<file path="src/rtl/ex_result_stage.sv">
// ex_result_stage: execute-to-memory boundary register.
// Registers each ALU result with its rewrite (overflow -> rstatus write),
// resolves bne/blt into a one-cycle redirect pulse, and hands entries to the
// memory stage over a valid/ready link.
// Build option: define STAGE_SKID_EN for a two-slot skid buffer with a
// registered in_ready; otherwise a single slot with a combinational in_ready.
//
// Handshake: an entry moves on a side when that side's valid and ready are both
// high at a rising clock edge; a presented output (out_valid=1) holds all out_*
// values until out_ready or flush retires it.
module ex_result_stage #(
    parameter int PC_W        = 32,
    parameter int RSTATUS_REG = 30
) (
    input  logic            clock,
    input  logic            reset,
    input  logic            flush,
    input  logic            in_valid,
    output logic            in_ready,
    input  logic [2:0]      in_kind,
    input  logic [4:0]      in_aluop,
    input  logic [31:0]     in_result,
    input  logic            in_overflow,
    input  logic            in_ne,
    input  logic            in_lt,
    input  logic [4:0]      in_rd,
    input  logic [PC_W-1:0] in_target,
    output logic            out_valid,
    input  logic            out_ready,
    output logic [31:0]     out_result,
    output logic [4:0]      out_rd,
    output logic            out_we,
    output logic            out_exc,
    output logic            redirect_valid,
    output logic [PC_W-1:0] redirect_target
);

    localparam logic [4:0] RSTATUS_RD = 5'(RSTATUS_REG);

    typedef struct packed {
        logic [31:0] result;
        logic [4:0]  rd;
        logic        we;
        logic        exc;
    } entry_t;

    entry_t          entry_d;
    logic            taken_d;
    logic            accept;
    logic            pop;
    entry_t          head_q;
    logic            out_valid_q;
    logic            redirect_valid_q;
    logic [PC_W-1:0] redirect_target_q;

    // Decode the incoming entry: write enable, overflow rewrite, branch outcome.
    always_comb begin
        entry_d.result = in_result;
        entry_d.rd     = in_rd;
        entry_d.we     = 1'b0;
        entry_d.exc    = 1'b0;
        taken_d        = 1'b0;
        case (in_kind)
            3'd0: begin
                entry_d.we = 1'b1;
                if (in_overflow && in_aluop == 5'b00000) begin
                    entry_d.result = 32'd1;
                    entry_d.rd     = RSTATUS_RD;
                    entry_d.exc    = 1'b1;
                end else if (in_overflow && in_aluop == 5'b00001) begin
                    entry_d.result = 32'd3;
                    entry_d.rd     = RSTATUS_RD;
                    entry_d.exc    = 1'b1;
                end
            end
            3'd1: begin
                entry_d.we = 1'b1;
                if (in_overflow) begin
                    entry_d.result = 32'd2;
                    entry_d.rd     = RSTATUS_RD;
                    entry_d.exc    = 1'b1;
                end
            end
            3'd2: taken_d = in_ne;
            3'd3: taken_d = in_lt;
            3'd4: entry_d.we = 1'b1;
            default: ;
        endcase
    end

    assign accept = in_valid & in_ready;
    assign pop    = out_valid_q & out_ready;

    // Redirect pulse for the cycle after a taken branch is accepted; target sticks.
    always_ff @(posedge clock or posedge reset) begin
        if (reset) begin
            redirect_valid_q  <= 1'b0;
            redirect_target_q <= '0;
        end else begin
            redirect_valid_q <= accept & taken_d & ~flush;
            if (accept & taken_d & ~flush) begin
                redirect_target_q <= in_target;
            end
        end
    end

`ifdef STAGE_SKID_EN
    typedef enum logic [1:0] {S_EMPTY, S_ONE, S_FULL} state_t;

    state_t state_q;
    entry_t slot1_q;
    logic   in_ready_q;

    // Two-slot FIFO: head_q is presented, slot1_q holds the skid entry.
    always_ff @(posedge clock or posedge reset) begin
        if (reset) begin
            state_q     <= S_EMPTY;
            head_q      <= '0;
            slot1_q     <= '0;
            out_valid_q <= 1'b0;
            in_ready_q  <= 1'b1;
        end else if (flush) begin
            state_q     <= S_EMPTY;
            out_valid_q <= 1'b0;
            in_ready_q  <= 1'b1;
        end else begin
            case (state_q)
                S_EMPTY: begin
                    if (accept) begin
                        head_q      <= entry_d;
                        state_q     <= S_ONE;
                        out_valid_q <= 1'b1;
                    end
                end
                S_ONE: begin
                    if (accept && !pop) begin
                        slot1_q    <= entry_d;
                        state_q    <= S_FULL;
                        in_ready_q <= 1'b0;
                    end else if (!accept && pop) begin
                        state_q     <= S_EMPTY;
                        out_valid_q <= 1'b0;
                    end else if (accept && pop) begin
                        head_q <= entry_d;
                    end
                end
                S_FULL: begin
                    if (pop) begin
                        head_q     <= slot1_q;
                        state_q    <= S_ONE;
                        in_ready_q <= 1'b1;
                    end
                end
                default: begin
                    state_q     <= S_EMPTY;
                    out_valid_q <= 1'b0;
                    in_ready_q  <= 1'b1;
                end
            endcase
        end
    end

    assign in_ready = in_ready_q;
`else
    typedef enum logic {S_EMPTY, S_ONE} state_t;

    state_t state_q;

    // Single slot: refill in the same cycle the held entry leaves.
    always_ff @(posedge clock or posedge reset) begin
        if (reset) begin
            state_q     <= S_EMPTY;
            head_q      <= '0;
            out_valid_q <= 1'b0;
        end else if (flush) begin
            state_q     <= S_EMPTY;
            out_valid_q <= 1'b0;
        end else begin
            case (state_q)
                S_EMPTY: begin
                    if (accept) begin
                        head_q      <= entry_d;
                        state_q     <= S_ONE;
                        out_valid_q <= 1'b1;
                    end
                end
                default: begin
                    if (accept) begin
                        head_q <= entry_d;
                    end else if (pop) begin
                        state_q     <= S_EMPTY;
                        out_valid_q <= 1'b0;
                    end
                end
            endcase
        end
    end

    assign in_ready = ~out_valid_q | out_ready;
`endif

    assign out_valid       = out_valid_q;
    assign out_result      = head_q.result;
    assign out_rd          = head_q.rd;
    assign out_we          = head_q.we;
    assign out_exc         = head_q.exc;
    assign redirect_valid  = redirect_valid_q;
    assign redirect_target = redirect_target_q;

endmodule

</file>
<file path="config.mk">
export PLATFORM = ihp-sg13g2
export DESIGN_NAME = ex_result_stage
export DESIGN_NICKNAME = d
export VERILOG_FILES = /design/src/rtl/ex_result_stage.sv
export SDC_FILE = /design/constraint.sdc
export NUM_CORES = 1
export LEC_CHECK = 0
export BUFFER_PORTS_ARGS = -buffer_cell sg13g2_buf_2
export CORE_UTILIZATION = 35
export CTS_CLUSTER_SIZE = 7
export DETAILED_ROUTE_END_ITERATION = 7
export HOLD_SLACK_MARGIN = 0.08
export PLACE_DENSITY = 0.74
export SYNTH_ARGS = -nofsm -noshare
export SYNTH_HDL_FRONTEND = slang
export SYNTH_SLANG_ARGS = --single-unit
export TNS_END_PERCENT = 50
</file>
<file path="constraint.sdc">
create_clock -name clock -period 3 [get_ports clock]
set_clock_uncertainty 0.1 [all_clocks]
set_input_delay 0.15 -clock clock [delete_from_list [all_inputs] [get_ports clock]]
set_output_delay 0.15 -clock clock [all_outputs]
set_load 0.02 [all_outputs]
</file>
<file path="ihp-sg13g2_excerpts/config.mk">
# Some lines of ihp-sg13g2/config.mk
# A value set with ?= is a default, which the design's own settings replace.
export DONT_USE_CELLS += \
sg13g2_lgcp_1 \
sg13g2_sighold \
sg13g2_slgcp_1 \
sg13g2_dfrbp_2
export MIN_ROUTING_LAYER    ?= Metal2
export MAX_ROUTING_LAYER    ?= Metal5
</file>
<file path="ihp-sg13g2_excerpts/tech.lef">
# Some lines of ihp-sg13g2/lef/sg13g2_tech.lef
LAYER Metal1
  TYPE ROUTING ;
  DIRECTION HORIZONTAL ;
  PITCH 0.42 ;
  WIDTH 0.16 ;
END Metal1
LAYER Metal2
  TYPE ROUTING ;
  DIRECTION VERTICAL ;
  PITCH 0.48 ;
  WIDTH 0.20 ;
END Metal2
LAYER Metal3
  TYPE ROUTING ;
  DIRECTION HORIZONTAL ;
  PITCH 0.42 ;
  WIDTH 0.20 ;
END Metal3
LAYER Metal4
  TYPE ROUTING ;
  DIRECTION VERTICAL ;
  PITCH 0.48 ;
  WIDTH 0.20 ;
END Metal4
LAYER Metal5
  TYPE ROUTING ;
  DIRECTION HORIZONTAL ;
  PITCH 0.42 ;
  WIDTH 0.20 ;
END Metal5
# Some lines of ihp-sg13g2/lef/sg13g2_stdcell.lef
SITE CoreSite
  CLASS CORE ;
  SIZE 0.48 BY 3.78 ;
END CoreSite
</file>
<file path="ihp-sg13g2_excerpts/setRC.tcl">
# Some lines of ihp-sg13g2/setRC.tcl
# Resistance in kohm and capacitance in pF, per um of wire. Final timing uses extracted values instead.
set_layer_rc -layer Metal2 -resistance 2.53519E-03 -capacitance 1.69121E-04
set_layer_rc -layer Metal3 -resistance 1.54329E-03 -capacitance 1.82832E-04
set_layer_rc -layer Metal4 -resistance 6.31424E-04 -capacitance 1.66454E-04
set_layer_rc -layer Metal5 -resistance 6.84051E-04 -capacitance 8.57431E-05
set_wire_rc -signal -resistance 2.07259E-03 -capacitance 1.73072E-04
set_wire_rc -clock -resistance 2.48603E-03 -capacitance 1.44812E-04
</file>
<file path="ihp-sg13g2_excerpts/cells.lib">
/* Excerpt of the cell library that the flow read, with its values unchanged. It holds, for a
   selection of cell families, the type with the most instances after synthesis of run 1. It also
   covers part of the worst setup path after synthesis of run 1. Some of that path's arcs have their
   delay table, in full. Where several tables fit an arc's edges, the slowest sets its delay; tables
   that set no delay on this path are left out. Everything else is left out. */
/* ihp-sg13g2/lib/sg13g2_stdcell_typ_1p20V_25C.lib */
library (sg13g2_stdcell_typ_1p20V_25C) {
  delay_model : table_lookup;
  capacitive_load_unit (1,pf);
  leakage_power_unit : "1pW";
  time_unit : "1ns";
  voltage_unit : "1V";
  nom_temperature : 25;
  nom_voltage : 1.2;
  operating_conditions (sg13g2_stdcell_typ_1p20V_25C) {
    process : 1;
    temperature : 25;
    voltage : 1.2;
  }
  lu_table_template (TIMING_DELAY_7x7ds1) {
    variable_1 : input_net_transition;
    variable_2 : total_output_net_capacitance;
  }
  cell (sg13g2_buf_8) {
    area : 23.5872;
    pin (X) {
      direction : "output";
      function : "A";
      timing () {
        related_pin : "A";
        timing_sense : positive_unate;
        timing_type : combinational;
        cell_fall (TIMING_DELAY_7x7ds1) {
          index_1 ("0.0186, 0.0966, 0.174, 0.3294, 0.6408, 1.263, 2.5074");
          index_2 ("0.001, 0.1872, 0.312, 0.5184, 0.864, 1.44, 2.4");
          values ( \
            "0.0630408, 0.128584, 0.164302, 0.222447, 0.319423, 0.480942, 0.749679", \
            "0.100198, 0.166951, 0.202729, 0.260967, 0.357986, 0.519298, 0.787991", \
            "0.124937, 0.193854, 0.229647, 0.287936, 0.384826, 0.546217, 0.814808", \
            "0.160674, 0.234479, 0.270332, 0.328381, 0.425315, 0.58644, 0.855168", \
            "0.209615, 0.292884, 0.329405, 0.386781, 0.483137, 0.643491, 0.912004", \
            "0.270826, 0.368124, 0.405768, 0.465241, 0.5607, 0.720198, 0.98756", \
            "0.347584, 0.465706, 0.509064, 0.569767, 0.666411, 0.82741, 1.09411" \
          );
        }
      }
    }
    pin (A) {
      direction : "input";
      capacitance : 0.00856578;
    }
  }
  cell (sg13g2_dfrbpq_1) {
    area : 48.9888;
    cell_leakage_power : 510.516;
    pin (Q) {
      direction : "output";
      function : "IQ";
    }
    pin (CLK) {
      direction : "input";
      capacitance : 0.00276968;
    }
    pin (D) {
      direction : "input";
      capacitance : 0.00141962;
    }
    pin (RESET_B) {
      direction : "input";
      capacitance : 0.00508666;
    }
    ff (IQ,IQN) {
      clear : "RESET_B'";
      clocked_on : "CLK";
      next_state : "D";
    }
  }
  cell (sg13g2_inv_1) {
    area : 5.4432;
    cell_leakage_power : 63.0032;
    pin (Y) {
      direction : "output";
      function : "!(A)";
    }
    pin (A) {
      direction : "input";
      capacitance : 0.00286745;
    }
  }
  cell (sg13g2_mux2_1) {
    area : 18.144;
    pin (X) {
      direction : "output";
      function : "(!S*A0)+(S*A1)";
      timing () {
        related_pin : "S";
        timing_sense : negative_unate;
        timing_type : combinational;
        when : "(A0 * !A1)";
        cell_rise (TIMING_DELAY_7x7ds1) {
          index_1 ("0.0186, 0.0966, 0.174, 0.3294, 0.6408, 1.263, 2.5074");
          index_2 ("0.001, 0.0234, 0.039, 0.0648, 0.108, 0.18, 0.3");
          values ( \
            "0.115562, 0.184804, 0.228487, 0.300162, 0.420002, 0.619189, 0.950864", \
            "0.148863, 0.218209, 0.261906, 0.333675, 0.453421, 0.652689, 0.984593", \
            "0.169573, 0.238893, 0.282511, 0.354227, 0.473924, 0.673092, 1.00505", \
            "0.198968, 0.268352, 0.312032, 0.383808, 0.503451, 0.702602, 1.03451", \
            "0.239616, 0.309238, 0.352924, 0.424786, 0.544443, 0.743686, 1.07545", \
            "0.291374, 0.361519, 0.405289, 0.477068, 0.596893, 0.796155, 1.12786", \
            "0.354329, 0.426147, 0.46997, 0.541779, 0.661602, 0.861093, 1.19323" \
          );
        }
      }
    }
    pin (A0) {
      direction : "input";
      capacitance : 0.00278055;
    }
    pin (A1) {
      direction : "input";
      capacitance : 0.00288461;
    }
    pin (S) {
      direction : "input";
      capacitance : 0.00505031;
    }
  }
  cell (sg13g2_nand2_1) {
    area : 7.2576;
    cell_leakage_power : 81.2456;
    pin (Y) {
      direction : "output";
      function : "!(A*B)";
    }
    pin (A) {
      direction : "input";
      capacitance : 0.00288593;
    }
    pin (B) {
      direction : "input";
      capacitance : 0.00297812;
    }
  }
  cell (sg13g2_nand3b_1) {
    area : 12.7008;
    pin (Y) {
      direction : "output";
      function : "!(!A_N*B*C)";
      timing () {
        related_pin : "B";
        timing_sense : negative_unate;
        timing_type : combinational;
        cell_fall (TIMING_DELAY_7x7ds1) {
          index_1 ("0.0186, 0.0966, 0.174, 0.3294, 0.6408, 1.263, 2.5074");
          index_2 ("0.001, 0.0234, 0.039, 0.0648, 0.108, 0.18, 0.3");
          values ( \
            "0.0562315, 0.19242, 0.285745, 0.439816, 0.697499, 1.12695, 1.84265", \
            "0.0810279, 0.225939, 0.319727, 0.47418, 0.73225, 1.16213, 1.87851", \
            "0.0980159, 0.25704, 0.352557, 0.507577, 0.765987, 1.19567, 1.91296", \
            "0.121287, 0.31072, 0.413477, 0.572987, 0.832639, 1.26295, 1.97972", \
            "0.153734, 0.397579, 0.516569, 0.692803, 0.964421, 1.39853, 2.11516", \
            "0.200712, 0.527741, 0.677613, 0.888549, 1.195, 1.65775, 2.38904", \
            "0.271947, 0.712413, 0.913553, 1.18291, 1.56147, 2.09513, 2.89043" \
          );
        }
      }
    }
    pin (A_N) {
      direction : "input";
      capacitance : 0.00222256;
    }
    pin (B) {
      direction : "input";
      capacitance : 0.00297309;
    }
    pin (C) {
      direction : "input";
      capacitance : 0.00298984;
    }
  }
}
</file>
Word level (Yosys, flattened, before mapping). Index checks and enable logic that the tools add are counted.

Bits in registers: 74. Bits of input ports: 85. Output and inout port bits: 74. Logic and storage cells: 50.

Eq/ne operators: 6. Multiplexer cells: 20. Bitwise gates (word level): 7. Reductions and logical operators: 9.

Operator list (number): $mux 37 (3); $pmux 37 s2 (1); $mux 1 (14); $eq 3x2->1 const B (2); $reduce_bool 3->1 (2); $eq 5x1->1 const B (1); $logic_not 5->1 (1); $and 1x1->1 (4); $pmux 1 s2 (2); $eq 3x1->1 const B (1); $eq 3x3->1 const B (1); $logic_not 3->1 (1); $ne 3x3->1 const B (1); $reduce_and 3->1 (1); $reduce_or 3->1 (1); $logic_and 1x1->1 (2); $not 1->1 (2); $reduce_and 2->1 (1); $or 1x1->1 (1).

Depth between registers and ports, before layout. Gate-level depths: netlist of run 1.

Word-level depth: 6. Depth in mapped cells: 7. Depth with buffers taken out: 4.

Least setup slack after synthesis of run 1. OpenSTA, ideal clock, no wires.

Kind: reg-to-reg. Start point: register out_valid_q, in the netlist out_valid. End point: register redirect_target_q[0], in the netlist redirect_target[0]. Library setup time: 0.119 ns. Arrival: 1.050 ns. Data required time: 2.781 ns. Path slack: 1.731 ns. Cell stages (with the launch flop): 8. Path through: dfrbpq_1 > nand2b_1 > nand3b_1 > buf_4 > or4_1 > buf_8 > buf_16 > mux2_1.

Word-level cells in the longest chain between the ends: 5.

RTL lines: start: declaration (line 52) `logic out_valid_q;`; start signal: assignment (line 174) `out_valid_q <= 1'b0;`; start signal: assignment (line 177) `out_valid_q <= 1'b0;`; start signal: assignment (line 184) `out_valid_q <= 1'b1;`; $not 1->1 (line 199) `assign in_ready = ~out_valid_q | out_ready;`; $or 1x1->1 (line 199); net in_ready (line 19) `output logic in_ready,`; $and 1x1->1 (line 91) `assign accept = in_valid & in_ready;`; $and 1x1->1 (2 in series) (line 101) `if (accept & taken_d & ~flush) begin`; end signal: assignment (line 102) `redirect_target_q <= in_target;`; end: declaration (line 54) `logic [PC_W-1:0] redirect_target_q;`.

The timed path passes the listed nets, and every way through them passes these cells. A chain may end at the register's enable or synchronous reset.

Worst setup path in the final report of run 1.
Start point: register out_valid_q, in the netlist out_valid. End point: register redirect_target_q[22], in the netlist redirect_target[22].

Word-level cells in the longest chain between the ends: 5.

RTL lines (line): $not 1->1 (199); $or 1x1->1 (199); $and 1x1->1 (91); $and 1x1->1 (2 in series) (101).

Every way passes these cells.

Use of the excerpt's cells after synthesis of run 1.
Cells by type: dfrbpq_1 (number 74, area 3625.2 µm²); inv_1 (number 45, area 244.9 µm²); nand2_1 (number 36, area 261.3 µm²); mux2_1 (number 34, area 616.9 µm²); buf_8 (number 1, area 23.6 µm²); nand3b_1 (number 1, area 12.7 µm²); types not in the excerpt (18) (number 71, area 780.0 µm²); total (number 262, area 5564.6 µm²).

Worst setup path after synthesis of run 1, arc by arc. OpenSTA, ideal clock, no wires.

Kind: reg-to-reg. Clock arrival at the launching flip-flop: 0.0000 ns.

Arcs: dfrbpq_1 (arc CLK to Q, edge in and out rise to fall, input transition 0.0000 ns, fanout 4, load capacitance 0.0287 pF, arc delay 0.2118 ns); nand2b_1 (arc B to Y, edge in and out fall to rise, input transition 0.0944 ns, fanout 2, load capacitance 0.0231 pF, arc delay 0.1314 ns); nand3b_1 (arc B to Y, edge in and out rise to fall, input transition 0.1148 ns, fanout 1, load capacitance 0.0036 pF, arc delay 0.1018 ns); buf_4 (arc A to X, edge in and out fall to fall, input transition 0.0668 ns, fanout 8, load capacitance 0.0193 pF, arc delay 0.0984 ns); or4_1 (arc C to X, edge in and out fall to fall, input transition 0.0312 ns, fanout 1, load capacitance 0.0084 pF, arc delay 0.1991 ns); buf_8 (arc A to X, edge in and out fall to fall, input transition 0.0594 ns, fanout 6, load capacitance 0.0653 pF, arc delay 0.1053 ns); buf_16 (arc A to X, edge in and out fall to fall, input transition 0.0408 ns, fanout 10, load capacitance 0.0500 pF, arc delay 0.0824 ns); mux2_1 (arc S to X, edge in and out fall to rise, input transition 0.0260 ns, fanout 1, load capacitance 0.0014 pF, arc delay 0.1200 ns).

Arrival: 1.0503 ns. Data required time: 2.7812 ns. Path slack: 1.7310 ns.

==> results of run 1 <==
-- per-stage QoR --
| step | utilization (%) | setup slack (ns) | hold WS [ns] | power [mW] |
|---|---|---|---|---|
| 2_1_floorplan | - | 1.254 | 0.1058 | 1.863 |
| 3_3_place_gp | 45.68 | 1.241 | 0.1707 | 2.077 |
| 3_5_place_dp | 45.68 | 1.171 | 0.1757 | 2.090 |
| 4_1_cts | 57.06 | 1.222 | 0.09007 | 2.824 |
| 5_1_grt | 57.06 | 1.045 | 0.09255 | 2.924 |
| 6_report | 57.06 | 1.197 | 0.09107 | 2.813 |
-- power groups by stage --
stage	logic, mW	registers, mW	clock network [mW]
3_3_place_gp	0.440	1.64	0
3_5_place_dp	0.448	1.64	0
5_1_grt	0.554	1.65	0.719
4_1_cts	0.513	1.63	0.678
2_1_floorplan	0.121	1.74	0
6_report	0.513	1.63	0.664
-- layer usage --
| layer | routed length (µm) | track usage [%] |
|---|---|---|
| Metal5 | 0 | 0 |
| Metal4 | 359 | 0 |
| Metal3 | 5481 | 10.31 |
| Metal2 | 8334 | 20.52 |
-- how the worst min path moves through the flow --
| stage | from | endpoint | slack [ns] | cells after the start |
|---|---|---|---|---|
| after floorplan | flush | state_q | 0.11 | 1 |
| after global placement | out_result[0] | out_result[0] | 0.17 | 2 |
| after detailed placement | out_rd[0] | out_rd[0] | 0.18 | 2 |
| after CTS | in_kind[2] | out_exc | 0.09 | 5 |
| after global routing | in_kind[0] | out_exc | 0.09 | 4 |
| final | in_kind[2] | out_exc | 0.09 | 5 |
-- flip-flops by register name, summed over array words and instances (netlist names) --
| signal | flops |
|---|---|
| out_exc | 1 |
| redirect_target | 32 |
| out_rd | 5 |
| out_valid | 1 |
| out_result | 32 |
| redirect_valid | 1 |
| state_q | 1 |
| out_we | 1 |
-- cells by family (layout without fill, tap and decap cells) --
| group | count (synthesis) | count (layout) | synth area share, % |
|---|---|---|---|
| buffers and inverters | 58 | 332 | 8.706 |
| AO/OA/AOI/OAI | 46 | 46 | 7.953 |
| AND/OR/NAND/NOR | 50 | 50 | 7.108 |
| flip-flops | 74 | 74 | 65.15 |
| multiplexers | 34 | 34 | 11.09 |
-- critical path, cell delays in order, from the launching register on --
cell      delay, ns
dfrbpq_1       0.20
nand2b_1       0.08
nand3b_1       0.31
or4_1          0.39
buf_1          0.22
buf_1          0.22
mux2_1         0.17
-- final cells by class --
| cell class | instances | area share [%] |
|---|---|---|
| clock buffer | 17 | 4.515 |
| clock inverter | 6 | 0.3763 |
| inverter | 45 | 2.822 |
| timing repair buffer | 264 | 33.76 |
| multi-input combinational | 130 | 16.76 |
| sequential | 74 | 41.76 |
-- cells in the final DEF (no fill, tap or decap) --
master and instances:
buf_2 159, a21oi_1 4, dlygate4sd3_1 80, buf_1 25, dfrbpq_1 74, mux2_1 34, and3_1 1, nor4_1 1
nand3b_1 1, nor3_1 2, nand2b_1 1, buf_4 1, inv_1 51, a21o_1 2, a22oi_1 4, nor2b_1 1
or2_1 1, nor2_1 4, or4_1 1, nand2_1 36, o21ai_1 34, buf_8 16, and2_1 1, a221oi_1 2
-- synthesized netlist by cell type --
| cell type | n | share of area, % |
|---|---|---|
| dfrbpq_1 | 74 | 65 |
| inv_1 | 45 | 4.4 |
| nand2_1 | 36 | 4.7 |
| mux2_1 | 34 | 11 |
| o21ai_1 | 34 | 5.5 |
| a21oi_1 | 4 | 0.65 |
| a22oi_1 | 4 | 0.78 |
| buf_1 | 4 | 0.52 |
| buf_2 | 4 | 0.65 |
| nor2_1 | 4 | 0.52 |
| buf_16 | 3 | 2.4 |
| a21o_1 | 2 | 0.46 |
| a221oi_1 | 2 | 0.52 |
| nor3_1 | 2 | 0.33 |
| and2_1 | 1 | 0.16 |
| and3_1 | 1 | 0.23 |
| buf_4 | 1 | 0.26 |
| buf_8 | 1 | 0.42 |
| nand2b_1 | 1 | 0.16 |
| nand3b_1 | 1 | 0.23 |
| nor2b_1 | 1 | 0.16 |
| nor4_1 | 1 | 0.20 |
| or2_1 | 1 | 0.16 |
| or4_1 | 1 | 0.26 |
-- timing repair --
action                    in CTS  in global routing
hold buffers                  80                  0
setup buffers                  0                  0
hold endpoints to repair      76                  0
==> summary.txt, run 1 <==
Status
  • Status: complete, but fails checks
  • Failing checks: max-fanout violations

STA
  • Max-fanout violation count: 1
  • RSZ-0062 raised after global routing: false
  • Endpoints failing hold: 0
  • Worst-margin pin slew: 0.3492 ns
  • Slew headroom: 86.07%
  • Max-slew violation count: 0
  • Max Fclk: 554.6 MHz
  • Min Tclk post-route: 1.803 ns
  • Final setup viols: 0
  • Setup TNS: 0 ns
  • Fin crit share: 60.11%

Pwr
  • Net switching power: 0.5780 mW
  • Net Sw Frac: 20.55%
  • Peak supply drop: 3867 µV
  • Register share of total power: 58.1%
  • Pint: 2.234 mW
  • Leak: 490.6 nW
  • Combinational Power Share: 18.2%
  • PD cells: 324.0 nW/µm²
  • Clk pwr share: 23.6%

Clock network
  • Root Buffer: buf_4
  • Clock slew at reported path FFs: 0.03 ns
  • CTS resizes: 0
  • Skew-Pair Late Insertion Delay: 0.32 ns
  • H-tree depth: 4
  • CTS tree: done
  • Max clock buf depth: 2
  • CTS sink count: 74
  • Number of buffers created by CTS: 17

Detailed routing
  • Post-Route WL: 14.18 mm
  • Wirelength per Cell: 26.45 µm
  • DR vias: 2734
  • First-pass DRT Iterations: 5
  • DRC: 0
  • Antenna-violating nets left: 0
  • Via density: 5.101
  • 1st-iter DRT viols: 90

Global route
  • Antenna violations before repair: 0
  • Largest net degree at the start of global routing: 17
  • First-pass GRT wire length: 21.46 mm
  • GRT overflow: 0
  • Gr usage total: 7.404%
  • Vias in the first global route: 2868

Synth
  • Register area share after synthesis: 65.15%
  • Netlist cell types: 24
  • Mapped Cells: 262
  • Average instance area after synthesis: 21.24 µm²
  • Synth Warn #: 1
  • #FFs+latches synth: 74
  • Post-Syn Area: 5565 µm²
  • Net Count, Synth: 347

Finish
  • Fill count: 768
  • Area grow syn2layout: 55.98%
  • Area of the multi-input gates: 1455 µm²
  • Fin cells: 536
  • Post-Layout Inst Area: 8680 µm²
  • Reg area: 3625 µm²
  • ANT cells: 0
  • Final Net Count: 617
  • Fraction of layout cells with a size suffix above 1: 32.84%

Worst setup path
  • Worst Path Max Fanout: 8
  • Startpoint types: flop
  • FF-to-FF setup slack: 1.20 ns
  • CP Class: flop to flop
  • Critical path capture point type: flop
  • R2r endpoint: redirect_target[22]
  • Critical path startpoint: out_valid
  • Crit path to: redirect_target[22]
  • Worst reg2reg startpoint: out_valid
  • Req. time, crit path: 3.11 ns
  • CP arrival: 1.91 ns
  • R2r worst-path depth: 6

Place
  • GP Congestion: 0.5510
  • Port Buffers: 158
  • DP HPWL: 10.23 mm
  • Dpl cell area: 6949 µm²
  • Dpl cells: 433

Floorplan
  • Die height: 161.1 µm
  • Die area: 25950 µm²
  • Cell Rows: 32
  • Tap cells: 0
  • Width of the die: 161.1 µm
  • IO Pins: 159
  • Initial core utilization: 36.58%
  • Core area: 15210 µm²

Worst hold path
  • Worst min-delay path category: input port to flop

Flow run
  • Max-cap check violation count: 0
(Power assumes the default switching activity.)
==> run 2, diff against run 1 <==
- PLACE_DENSITY: 0.74 -> 0.76
- clock period: 3 -> 1.45 ns (I/O delays scaled with it)
==> run 2 against run 1 <==
Against the previous run:
- the run still ends with max-fanout violations unresolved
- die area unchanged
- core utilization increased by 1.2 points
- non-clock buffer count increased by 14
- critical path type is now input port to flop
==> summary.txt, run 2 (synthesis gave the netlist of run 1 again) <==
Global route
  • Vias in the first global route: 2926
  • Largest net degree at the start of global routing: 17
  • GRT overflow: 0
  • First-pass GRT wire length: 21.78 mm
  • Gr usage total: 7.548%
  • Antenna violations before repair: 0

Worst setup path
  • Critical path's largest stage delay: 0.40 ns
  • CP arrival: 1.54 ns
  • Most frequent CP cell: dlygate4sd3_1
  • CP Class: input port to flop
  • Startpoint types: input port
  • R2r worst-path depth: 7
  • Worst Path Max Fanout: 2
  • Critical path cell sequence: dlygate4sd3_1, buf_2, nor4_1, buf_1, and3_1, a221oi_1, dlygate4sd3_1, mux2_1
  • Req. time, crit path: 1.56 ns
  • Slowest CP cell: dlygate4sd3_1
  • Critical path capture point type: flop
  • Buf/Inv on CP: 4
  • Top Family by Delay on Critical Path: buffers and inverters
  • CP Depth: 8

Finish
  • ANT cells: 0
  • Area grow syn2layout: 59.34%
  • Fill count: 765
  • Most common cell after layout, fill and taps aside: buf_2
  • Fraction of layout cells with a size suffix above 1: 33.82%
  • Reg area: 3625 µm²
  • Post-Layout Inst Area: 8867 µm²
  • Final Net Count: 631
  • Area of the multi-input gates: 1455 µm²
  • Commonest cells after routing, fill and taps aside: buf_2 (164), dlygate4sd3_1 (83), dfrbpq_1 (74), inv_1 (50), nand2_1 (36)

STA
  • Max-slew violation count: 0
  • Worst-margin pin slew: 0.2549 ns
  • Setup TNS: 0 ns
  • Max Fclk: 703.6 MHz
  • Endpoints failing hold: 0
  • Fin crit share: 98.01%
  • Final setup viols: 0
  • Max-fanout violation count: 1
  • Slew headroom: 89.84%
  • Worst Hold Slack: 0.1435 ns
  • Min Tclk post-route: 1.421 ns
  • RSZ-0062 raised after global routing: false

Floorplan
  • Width of the die: 161.1 µm
  • Die height: 161.1 µm
  • Core area: 15210 µm²
  • Tap cells: 0
  • Initial core utilization: 36.58%
  • Die area: 25950 µm²
  • Cell Rows: 32
  • IO Pins: 159

Detailed routing
  • First-pass DRT Iterations: 4
  • Antenna-violating nets left: 0
  • Metal3 WL: 5.600 mm
  • WL Metal4: 112 µm
  • DRC: 0
  • Wirelength per Cell: 26.24 µm
  • Wire length on Metal2: 8.718 mm
  • Max layer used: Metal4
  • DR vias: 2750
  • Post-Route WL: 14.43 mm
  • Via density: 5.000
  • 1st-iter DRT viols: 90

Worst hold path
  • Hold path cells: 5
  • Worst min-delay path category: input port to flop

Pwr
  • Leak: 482.5 nW
  • Peak supply drop: 15440 µV
  • PD cells: 657.9 nW/µm²

Clock network
  • CTS sink count: 74
  • CTS tree: done
  • Root Buffer: buf_4
  • Skew-Pair Late Insertion Delay: 0.33 ns
  • Clock slew at reported path FFs: 0.03 ns
  • H-tree depth: 4
  • Number of buffers created by CTS: 17
  • Max clock buf depth: 2

Place
  • Port Buffers: 158
  • Dpl cell area: 7085 µm²
  • GP Congestion: 0.5516
  • DP HPWL: 10.17 mm

Flow run
  • Max-cap check violation count: 0

Status
  • Status: complete, but fails checks
  • Failing checks: max-fanout violations
## run 2: repair_timing
| action | 4_1_cts | 5_1_grt |
|---|---|---|
| resized for setup | 0 | 1 |
| endpoints found under the setup margin | 0 | 23 |
| hold endpoints to repair | 80 | 0 |
| hold buffers | 83 | 0 |
| setup buffers | 0 | 0 |
## run 2: path summary, 6_finish.rpt
kind,start,to,slack (ns)
min in group asynchronous,reset,redirect_target[11],0.29
max reg2reg,out_valid,out_result[24],0.13
min reg2reg,out_result[2],out_result[2],0.19
max,in_aluop[4],out_result[1],0.03
max in group asynchronous,reset,out_result[4],0.53
min,in_kind[2],out_result[0],0.14
## run 2: final cells by class
type / instances / share of cell area, %
inverter: 45 / 2.783
clock buffer: 17 / 4.420
multi-input combinational: 130 / 16.41
timing repair buffer: 278 / 35.13
sequential: 74 / 40.88
clock inverter: 6 / 0.3683
## run 2: per-layer routing
| layer | track usage [%] | vias up |
|---|---|---|
| Metal1 | - | 1484 |
| Metal2 | 21.20 | 1240 |
| Metal3 | 10.29 | 26 |
| Metal4 | 0 | 0 |
| Metal5 | 0 | - |
## run 2: where the power goes
part           switching, mW  internal, mW
registers              0.135          3.25
logic                  0.526         0.545
clock network          0.537         0.842
## run 2: worst register-to-register path, stage by stage (launching register included)
cell	delay, ns
dfrbpq_1	0.20
nand2b_1	0.08
nand3b_1	0.13
buf_1	0.18
a21o_1	0.19
buf_8	0.10
buf_2	0.11
o21ai_1	0.10
## run 2: through the flow
stage               utilization [%]  instances  worst slack (ns)  power (mW)
floorplan                         -        262            0.1810       3.848
global placement              46.58        444            0.1887       4.305
detailed placement            46.58        444            0.1171       4.328
CTS                           58.28        550           0.04156       5.862
global route                  58.29        550          0.003163       6.068
finish                        58.29        550           0.02882       5.833
==> run 3, diff against run 2 <==
- ABC_AREA: not set -> 1
- CORE_MARGIN: not set -> 25
==> run 3 against run 2 <==
Against the previous run:
- the run still ends with max-fanout violations unresolved
- sequential share of layout area decreased by 1.3 points
- sequential cell count unchanged
- routed wire length increased by 13%
- cell area increased by 3.3%
- largest cell class unchanged
==> summary.txt, run 3 <==
Status
  • Failing checks: max-fanout violations
  • Status: complete, but fails checks

STA
  • Max-slew violation count: 0
  • Max-fanout violation count: 1
  • Final setup viols: 0
  • Min Tclk post-route: 1.333 ns
  • Endpoints failing hold: 0
  • Worst Hold Slack: 0.09781 ns
  • Max Fclk: 750.3 MHz
  • Fin crit share: 91.91%
  • RSZ-0062 raised after global routing: false
  • Setup TNS: 0 ns
  • Slew headroom: 90.78%
  • Worst-margin pin slew: 0.2312 ns

Detailed routing
  • Via density: 4.968
  • DRC: 0
  • Antenna-violating nets left: 0
  • Wirelength per Cell: 25.78 µm
  • Max layer used: Metal5
  • Metal3 WL: 6.408 mm
  • 1st-iter DRT viols: 126
  • Wire length on Metal2: 9.211 mm
  • WL Metal4: 672 µm
  • DR vias: 3140
  • Post-Route WL: 16.30 mm
  • First-pass DRT Iterations: 4

Worst setup path
  • Critical path cell sequence: dlygate4sd3_1, buf_2, inv_1, nand2_2, nand3_1, inv_1, nand3_1, dlygate4sd3_1, nand2_1
  • CP arrival: 1.45 ns
  • Critical path's largest stage delay: 0.41 ns
  • Worst Path Max Fanout: 5
  • Startpoint types: input port
  • CP Class: input port to flop
  • Critical path capture point type: flop
  • Slowest CP cell: dlygate4sd3_1
  • Req. time, crit path: 1.56 ns

Floorplan
  • Width of the die: 178.6 µm
  • Core area: 15930 µm²
  • Initial core utilization: 36.34%
  • Die area: 31900 µm²
  • Tap cells: 0
  • Die height: 178.6 µm
  • Cell Rows: 33
  • IO Pins: 159

Pwr
  • Register share of total power: 57.7%
  • Net switching power: 1.251 mW
  • Peak supply drop: 9628 µV
  • Combinational Power Share: 18.4%
  • PD cells: 636.4 nW/µm²
  • Net Sw Frac: 21.48%
  • Leak: 500.0 nW
  • Clk pwr share: 23.8%
  • Pint: 4.575 mW

Clock network
  • Postcts setup bufs: 0
  • CTS sink count: 74
  • Number of buffers created by CTS: 17
  • H-tree depth: 4
  • Root Buffer: buf_4
  • CTS tree: done
  • Clock slew at reported path FFs: 0.03 ns
  • Max clock buf depth: 2
  • Skew-Pair Late Insertion Delay: 0.33 ns

Global route
  • Largest net degree at the start of global routing: 17
  • First-pass GRT wire length: 24.18 mm
  • Gr usage total: 6.997%
  • Vias in the first global route: 3315
  • GRT overflow: 0
  • Antenna violations before repair: 0

Place
  • DP HPWL: 12.24 mm
  • GP Congestion: 0.5760
  • Dpl cell area: 7401 µm²
  • Dpl cells: 528
  • Port Buffers: 158

Finish
  • Area grow syn2layout: 58.18%
  • Final Net Count: 713
  • Fin cells: 632
  • Fraction of layout cells with a size suffix above 1: 35.60%
  • Fill count: 855
  • Reg area: 3627 µm²
  • Commonest cells after routing, fill and taps aside: buf_2 (169), nand2_1 (107), dlygate4sd3_1 (80), dfrbpq_1 (73), inv_1 (56)
  • Post-Layout Inst Area: 9155 µm²
  • Area of the multi-input gates: 1715 µm²
  • ANT cells: 0
  • Post-layout util: 57.48%
  • Most common cell after layout, fill and taps aside: buf_2

Synth
  • Mapped Cells: 345
  • Post-Syn Area: 5788 µm²
  • Average instance area after synthesis: 16.78 µm²
  • Netlist cell types: 16
  • Most frequent cell after synthesis: nand2_1
  • Synth Warn #: 1
  • Net Count, Synth: 430
  • Post-synth top cells: nand2_1 (108), dfrbpq_1 (74), inv_1 (51), o21ai_1 (38), nand2_2 (30)
  • Synth top area share: 62.64%
  • Register area share after synthesis: 62.64%
  • #FFs+latches synth: 74
  • Largest area contributor in the netlist: dfrbpq_1
  • Primary FF master, synth: dfrbpq_1
  • Top area cells in the synthesized netlist: dfrbpq_1 (63%), nand2_1 (14%), o21ai_1 (6.0%)

Flow run
  • Max-cap check violation count: 0

Worst hold path
  • Worst min-delay path category: input port to flop
-- run 3: path summary, 6_finish.rpt --
| path | start | end | slack, ns | depth (start not counted) |
|---|---|---|---|---|
| worst max-delay path | out_ready | out_result[1] | 0.12 | 9 |
| worst min-delay path | in_kind[1] | redirect_valid | 0.1 | 6 |
| worst max register to register | out_valid | out_result[1] | 0.12 | 6 |
| worst min register to register | redirect_target[22] | redirect_target[22] | 0.19 | 2 |
| max in group asynchronous | reset | out_result[30] | 0.58 | 5 |
| min in group asynchronous | reset | out_result[18] | 0.27 | 3 |
-- run 3: cells by family after synthesis --
group	Yosys count	synth area share, %
flops	74	62.64
buf+inv	66	7.806
simple gates	159	22.20
compound gates	46	7.364
-- run 3: per-layer routing --
| metal | global-route usage [%] | vias to the layer above |
|---|---|---|
| Metal4 | 0.3586 | 2 |
| Metal1 | - | 1679 |
| Metal3 | 9.930 | 64 |
| Metal2 | 18.78 | 1395 |
| Metal5 | 0 | - |
-- run 3: power groups by stage --
stage                     Clock, mW  Combinational (mW)  Sequential (mW)
after global routing           1.50                1.17             3.40
after detailed placement          0               0.947             3.39
after CTS                      1.42                1.08             3.36
after global placement            0               0.925             3.38
after floorplan                   0               0.252             3.58
final                          1.39                1.07             3.36
-- run 3: repair_timing --
item | CTS | global route
endpoints found under the hold margin | 84 | 1
resized for setup | 0 | 5
setup endpoints to repair | 0 | 30
hold buffers | 81 | 1
-- run 3: critical path: cells and delay by family --
kind	cells	cell delay, ns
buf+inv	5	1.00
simple gates	4	0.38
-- run 3: stage by stage --
step	total power [mW]	setup slack [ns]
5_1_grt	6.071	0.02400
6_report	5.827	0.1172
4_1_cts	5.865	0.02265
2_1_floorplan	3.833	0.2658
3_5_place_dp	4.334	0.05015
3_3_place_gp	4.303	0.1486
-- run 3: layout make-up --
class | count | share of cell area (%)
sequential | 74 | 39.62
inverter | 51 | 3.052
clock buffer | 17 | 4.281
timing repair buffer | 279 | 33.97
clock inverter | 6 | 0.3567
multi-input combinational | 205 | 18.73
